--- config.mk ---
export PLATFORM = ihp-sg13g2
export DESIGN_NAME = mu0_control
export DESIGN_NICKNAME = d
export VERILOG_FILES = /design/src/rtl/mu0_control.sv
export SDC_FILE = /design/constraint.sdc
export NUM_CORES = 1
export LEC_CHECK = 0
export BUFFER_PORTS_ARGS = -buffer_cell sg13g2_buf_2
export CAP_MARGIN = 10
export CORE_AREA = 18 18 81 84
export CTS_CLUSTER_DIAMETER = 150
export CTS_CLUSTER_SIZE = 4
export DETAILED_ROUTE_END_ITERATION = 10
export DIE_AREA = 0 0 99 102
export PLACE_DENSITY_LB_ADDON = 0.15
export SYNTH_ARGS = -nofsm -noshare
export SYNTH_HDL_FRONTEND = slang
export SYNTH_SLANG_ARGS = --single-unit
--- constraint.sdc ---
create_clock -name Clk -period 1.58 [get_ports Clk]
set_clock_uncertainty 0.2 [all_clocks]
set_input_delay 0.474 -clock Clk [delete_from_list [all_inputs] [get_ports Clk]]
set_output_delay 0.474 -clock Clk [all_outputs]
set_load 0.01 [all_outputs]
--- src/rtl/mu0_control.sv ---
// MU0 control unit: fetch/execute/halt sequencer driving the datapath register
// enables, mux selects, ALU function and memory strobes.
// Optional build macro MU0_INSTR_COUNT_EN adds a 16-bit retired-instruction counter.
module mu0_control (
  input  logic        Clk,
  input  logic        Reset,
  input  logic [3:0]  F,
  input  logic        N,
  input  logic        Z,
  input  logic        Mem_Ready,
  output logic        X_sel,
  output logic        Y_sel,
  output logic        Addr_sel,
  output logic [1:0]  ALU_fs,
  output logic        ACC_En,
  output logic        PC_En,
  output logic        IR_En,
  output logic        Rd,
  output logic        Wr,
  output logic        Fetch,
`ifdef MU0_INSTR_COUNT_EN
  output logic [15:0] Instr_Count,
`endif
  output logic        Halted
);

  localparam logic [1:0] StFetch = 2'd0;
  localparam logic [1:0] StExec  = 2'd1;
  localparam logic [1:0] StHalt  = 2'd2;

  localparam logic [1:0] AluPassY = 2'b00;
  localparam logic [1:0] AluAdd   = 2'b01;
  localparam logic [1:0] AluInc   = 2'b10;
  localparam logic [1:0] AluSub   = 2'b11;

  localparam logic [3:0] OpLda = 4'h0;
  localparam logic [3:0] OpSta = 4'h1;
  localparam logic [3:0] OpAdd = 4'h2;
  localparam logic [3:0] OpSub = 4'h3;
  localparam logic [3:0] OpJmp = 4'h4;
  localparam logic [3:0] OpJge = 4'h5;
  localparam logic [3:0] OpJne = 4'h6;
  localparam logic [3:0] OpStp = 4'h7;

  logic [1:0] state_q, state_d;
  logic       exec_mem_op;

  // Opcodes 0-3 touch memory and must wait for Mem_Ready in EXEC
  assign exec_mem_op = (F[3:2] == 2'b00);

  // Next-state logic; a memory access stalls the current state until Mem_Ready
  always_comb begin
    state_d = state_q;
    case (state_q)
      StFetch: begin
        if (Mem_Ready) state_d = StExec;
      end
      StExec: begin
        if (!exec_mem_op || Mem_Ready) begin
          state_d = (F == OpStp) ? StHalt : StFetch;
        end
      end
      StHalt:  state_d = StHalt;
      default: state_d = StFetch;
    endcase
  end

  // State register with synchronous reset
  always_ff @(posedge Clk) begin
    if (Reset) state_q <= StFetch;
    else       state_q <= state_d;
  end

  // Output decode; register enables are qualified by Mem_Ready on memory cycles
  always_comb begin
    X_sel    = 1'b0;
    Y_sel    = 1'b0;
    Addr_sel = 1'b0;
    ALU_fs   = AluPassY;
    ACC_En   = 1'b0;
    PC_En    = 1'b0;
    IR_En    = 1'b0;
    Rd       = 1'b0;
    Wr       = 1'b0;
    Fetch    = (state_q == StFetch);
    Halted   = (state_q == StHalt);
    case (state_q)
      StFetch: begin
        Rd     = 1'b1;
        X_sel  = 1'b1;
        ALU_fs = AluInc;
        IR_En  = Mem_Ready;
        PC_En  = Mem_Ready;
      end
      StExec: begin
        Addr_sel = 1'b1;
        case (F)
          OpLda: begin
            Rd     = 1'b1;
            ALU_fs = AluPassY;
            ACC_En = Mem_Ready;
          end
          OpSta: begin
            Wr = 1'b1;
          end
          OpAdd: begin
            Rd     = 1'b1;
            ALU_fs = AluAdd;
            ACC_En = Mem_Ready;
          end
          OpSub: begin
            Rd     = 1'b1;
            ALU_fs = AluSub;
            ACC_En = Mem_Ready;
          end
          OpJmp: begin
            Y_sel = 1'b1;
            PC_En = 1'b1;
          end
          OpJge: begin
            Y_sel = 1'b1;
            PC_En = ~N;
          end
          OpJne: begin
            Y_sel = 1'b1;
            PC_En = ~Z;
          end
          default: ;  // STP and NOPs: no enables, no memory access
        endcase
      end
      default: ;
    endcase
    // Reset suppresses every side effect and parks the selects at 0
    if (Reset) begin
      X_sel    = 1'b0;
      Y_sel    = 1'b0;
      Addr_sel = 1'b0;
      ALU_fs   = AluPassY;
      ACC_En   = 1'b0;
      PC_En    = 1'b0;
      IR_En    = 1'b0;
      Rd       = 1'b0;
      Wr       = 1'b0;
    end
  end

`ifdef MU0_INSTR_COUNT_EN
  logic [15:0] count_q;
  logic        exec_done;

  assign exec_done   = (state_q == StExec) && (state_d != StExec);
  assign Instr_Count = count_q;

  // Retired-instruction counter, wraps naturally at 16 bits
  always_ff @(posedge Clk) begin
    if (Reset)          count_q <= 16'h0000;
    else if (exec_done) count_q <= count_q + 16'h0001;
  end
`endif

endmodule
==> flow_summary.toml, run 1 <==
[status]
outcome = "finished, violations left"
violations = "negative setup slack"

[route]
avgViaCountPerCell = 4.63
vias = 366
highest_layer = "Metal3"
wl_metal4_um = 0
drtIter0Drc = 26
metal3_length_um = 597
drtAntennaViolNets = 0
wl_um = 1710
wl_per_cell_um = 21.7
drt-metal2-wl_um = 1110
drcViolationCount = 0
dr.pass1.iters = 2

[power_and_ir_drop]
swShare_pct = 23.8
p_leak_nw = 195
p_switching_mw = 0.0463
p_comb_share_pct = 34.3
vdd_drop_max_mv = 0.430
p_int_mw = 0.148
fin_total_pwr_mw = 0.194
p_per_area_nw_per_um2 = 210
clock_power_share_pct = 28.6
pwr-share-seq_pct = 37.1

[clocking]
root_buffer = "buf_2"
numCtsBuffers = 3
clock_path_buffers = 2
path_clk_slew_ps = 20
clock_latency_ps = 130
htreeDepth = 1
holdBufCountCts = 0
cts_tree = "built"
clock-sinks = 2

[floorplanning]
dieArea_sq_um = 10100
die_h_um = 102
num_rows = 17
nWellTaps = 0
start_util_pct = 10.5
ios = 21
core_sq_um = 4010
chipWidth_um = 99

[global_route]
grt_max_degree = 7
antenna_found_initial = 0
grt_pass1_vias = 426
gr-total-overflow = 0
grt_use_total_pct = 2.61
grt_pass1_wl_um = 2760

[synth]
ys_ff_latch = 2
netlist_area_sq_um = 421
ys_types = 20
ys_warn_count = 1
yosysSeqAreaShare_pct = 23.3
avgSynthCellArea_sq_um = 12.4
netlist_instances = 34

[timing]
drv_fanout = 0
whs_ps = 178
fmax_mhz = 593
period_needed_ps = 1690
tightest_slew_ps = 156
final-setup-viol-count = 8
setup_slack_ps = -105
slew_violations = 0
fin_crit_sh_pct = 107
max_slew_margin_pct = 93.8
hold_viol_final = 0
rsz0062_at_grt = "true"

[layout]
largest_reg_flops = 2
final_cell_mix = "buf_2 (21), buf_1 (18)"
regMostFlops = "state_q"
reg_top3 = "state_q x2"
drive_above_1_share_pct = 41.8
nets = 90
layout_commonest_cell = "buf_2"
fill_cells = 307
synthToLayoutAreaGrowth_pct = 120
diodes = 0

[setup_path]
criticalPathCategory = "in2out"
path_max_fanout = 4
startpoint_type = "input pin"
cp.required_ps = 910
arrival_ps = 1010
endpoint_kind = "output pin"

[place]
gp_congestion = 0.474
dp_hpwl_um = 1310
numPortBuffers = 20

[job]
max-cap-violations = 0

[hold_path]
holdCritPathClass = "reg2reg"
-- stage by stage --
| step | area (sq um) | utilization [%] | cells | setup slack [ps] | TNS [ps] |
|---|---|---|---|---|---|
| after floorplan | 428 | - | 35 | 2.05 | 0 |
| final | 925 | 23.1 | 79 | -105 | -570 |
| after global routing | 925 | 23.1 | 79 | -159 | -986 |
| after global placement | 697 | 17.4 | 67 | -121 | -753 |
| after detailed placement | 697 | 17.4 | 67 | -117 | -725 |
| after CTS | 884 | 22.0 | 80 | -101 | -642 |
-- synthesized netlist by cell type, drive strengths merged --
| cell | count | area [sq um] |
|---|---|---|
| nor3 | 3 | 34.5 |
| a21o | 1 | 12.7 |
| nor2b | 2 | 18.1 |
| nand2 | 1 | 7.26 |
| or4 | 1 | 14.5 |
| a22oi | 1 | 10.8 |
| nor2 | 3 | 21.8 |
| a21oi | 1 | 9.07 |
| o21ai | 3 | 27.2 |
| a221oi | 1 | 14.5 |
| tiehi | 1 | 7.26 |
| or3 | 1 | 12.7 |
| nor4 | 2 | 32.7 |
| inv | 3 | 16.3 |
| and2 | 4 | 36.3 |
| dfrbpq | 2 | 98.0 |
| nand2b | 4 | 47.2 |
-- critical path, cell delays in order --
cell      delay, ps
buf_16           60
nand2b_1        110
nor4_2          140
a21o_1          140
buf_2            80
-- routing by layer --
metal   global-route usage (%)  up-vias
Metal1                       -      210
Metal2                    7.38      156
Metal3                    3.46        0
Metal4                       0        0
Metal5                       0        -
-- repair_timing --
item                                    in CTS  in global routing
resized for setup                            5                  8
setup buffers                               10                  1
endpoints found under the setup margin       8                  9
pin swaps                                    3                  9
-- power by group through the flow --
stage | Sequential (mW) | Clock (mW) | Combinational, mW
finish | 0.0722 | 0.0555 | 0.0668
global route | 0.0726 | 0.0641 | 0.0738
CTS | 0.0723 | 0.0573 | 0.0618
detailed placement | 0.0728 | 0 | 0.0472
global placement | 0.0728 | 0 | 0.0476
floorplan | 0.0723 | 0 | 0.0184
-- path summary, 6_finish.rpt --
path / end / slack (ps) / cells past startpoint / from
worst max-delay path: PC_En / -110 / 5 / F[3]
worst min-delay path: state_q[0]$_SDFFE_PP0P_ / 180 / 2 / state_q[0]$_SDFFE_PP0P_
worst max register to register: state_q[1]$_SDFFE_PP0P_ / 560 / 3 / state_q[0]$_SDFFE_PP0P_
worst min register to register: state_q[0]$_SDFFE_PP0P_ / 180 / 2 / state_q[0]$_SDFFE_PP0P_
-- logic make-up after synthesis --
kind of cell,synth area share [%]
compound gates,17.7
buf+inv,3.88
flops,23.3
other cells,1.72
simple gates,53.5
-- layout make-up --
cell class                      instances  area (sq um)  area share [%]
Sequential cell                         2          98.0            10.6
Tie cell                                2          14.5            1.57
Inverter                                3          18.1            1.96
Clock buffer                            3          27.2            2.94
Multi-Input combinational cell         28           312            33.7
Timing Repair Buffer                   41           455            49.2
Power figures use the tool's default switching activity.
==> run 2, diff against run 1 <==
==> constraint.sdc (replaced) <==
create_clock -name Clk -period 1.98 [get_ports Clk]
set_clock_uncertainty 0.2 [all_clocks]
set_input_delay 0.594 -clock Clk [delete_from_list [all_inputs] [get_ports Clk]]
set_output_delay 0.594 -clock Clk [all_outputs]
set_load 0.01 [all_outputs]
==> run 2 against run 1 <==
- the flow now finishes without violations
- first-iteration DRC count increased by 27%
- largest cell class is now multi-input combinational cells
- global-route usage decreased by 0.43 points
- sequential share of layout area increased by 4.3 points
- clock power decreased by 21%
- combinational power decreased by 50%
- core utilization decreased by 6.7 points
- count of clock-buffer cells in the layout unchanged
- cell area decreased by 29%
- register-to-register slack improved by 450 ps
==> flow_summary.toml, run 2 (synthesis results as in run 1) <==
[status]
outcome = "completed"

[layout]
drive_above_1_share_pct = 47.5
layout_commonest_cell = "buf_2"
reg_top3 = "state_q x2"
regMostFlops = "state_q"
largest_reg_flops = 2
final_cell_mix = "buf_2 (21), and2_1 (4), nor2_1 (3), o21ai_1 (3)"
synthToLayoutAreaGrowth_pct = 56.0
diodes = 0
nets = 70
fin_util_pct = 16.4

[route]
vias = 287
avgViaCountPerCell = 4.86
drcViolationCount = 0
drtAntennaViolNets = 0
wl_um = 1440
dr.pass1.iters = 3
drtIter0Drc = 33
wl_per_cell_um = 24.5

[power_and_ir_drop]
p_leak_nw = 209
p_per_area_nw_per_um2 = 205
vdd_drop_max_mv = 0.991

[timing]
slew_violations = 0
setup_tns_ps = 0
tightest_slew_ps = 204
fmax_mhz = 523
final-setup-viol-count = 0
max_slew_margin_pct = 91.9
drv_fanout = 0
rsz0062_at_grt = "false"
fin_crit_sh_pct = 96.6
period_needed_ps = 1910
hold_viol_final = 0

[global_route]
grt_pass1_vias = 328
grt_use_total_pct = 2.18
antenna_found_initial = 0
grt_max_degree = 8
grt_pass1_wl_um = 2220
gr-total-overflow = 0

[place]
numPortBuffers = 20
gp_congestion = 0.473

[clocking]
clock_path_buffers = 2
clock-sinks = 2
root_buffer = "buf_2"
cts_setup_buffers = 0
path_clk_slew_ps = 20
numCtsBuffers = 3
holdBufCountCts = 0
clock_latency_ps = 130
htreeDepth = 1
cts_tree = "built"

[setup_path]
cp.required_ps = 1190
startpoint_type = "input pin"
reg2reg_from = "state_q[1]$_SDFFE_PP0P_"
crit_start = "F[3]"
criticalPathCategory = "in2out"
path_max_fanout = 5
endpoint_kind = "output pin"
arrival_ps = 1120

[floorplanning]
start_util_pct = 10.5
num_rows = 17
core_sq_um = 4010
dieArea_sq_um = 10100
chipWidth_um = 99
ios = 21
nWellTaps = 0
die_h_um = 102

[hold_path]
worstHoldStart = "state_q[1]$_SDFFE_PP0P_"
holdCritPathClass = "reg2reg"

[job]
max-cap-violations = 0
run 2: cell types whose count changed in the layout (fill, tap and decap cells not counted):
cell | before | now
nor4_2 | 2 | 1
buf_4 | 0 | 2
nor4_1 | 0 | 1
and2_2 | 1 | 0
and2_1 | 3 | 4
buf_8 | 3 | 0
buf_16 | 2 | 0
buf_1 | 18 | 1
run 2: cell type report:
type                    instances  area, sq um
repair buffers                 21          200
clock buffers                   3         27.2
multi-input cells              28          299
inverters                       3         18.1
flip-flops and latches          2         98.0
fillers                       316         3350
tie cells                       2         14.5
run 2: what timing repair did:
item,CTS,global route
gates resized for setup,0,3
endpoints found under the setup margin,0,4
endpoints found under the hold margin,0,0
run 2: final timing paths:
check                            end  slack (ps)  cells past startpoint
min reg2reg  state_q[0]$_SDFFE_PP0P_         110                      1
max reg2reg  state_q[1]$_SDFFE_PP0P_        1010                      3
min          state_q[0]$_SDFFE_PP0P_         110                      1
max                               Rd          70                      4
run 2: critical path: stages:
cell and delay (ps):
buf_4 70, or4_1 250, o21ai_1 110, buf_2 100
run 2: routing by layer:
| metal | global-route usage, % | vias to the layer above | wire length, um |
|---|---|---|---|
| Metal5 | 0 | - | 0 |
| Metal4 | 0 | 0 | 0 |
| Metal3 | 2.56 | 0 | 500 |
| Metal2 | 6.58 | 119 | 943 |
| Metal1 | - | 168 | - |
run 2: power by group:
group / internal [mW] / switching (mW)
clock network: 0.0293 / 0.0142
registers: 0.0563 / 0.00136
logic: 0.0162 / 0.0172
run 2: stage by stage:
stage	hold WS [ps]	area, sq um	cells	worst slack (ps)	power (mW)
2_1_floorplan	71.7	428	35	162	0.0723
4_1_cts	113	644	59	25.8	0.136
3_3_place_gp	107	617	56	25.9	0.0917
6_report	111	657	59	67.1	0.135
5_1_grt	141	657	59	0.667	0.144
3_5_place_dp	101	617	56	30.7	0.0916
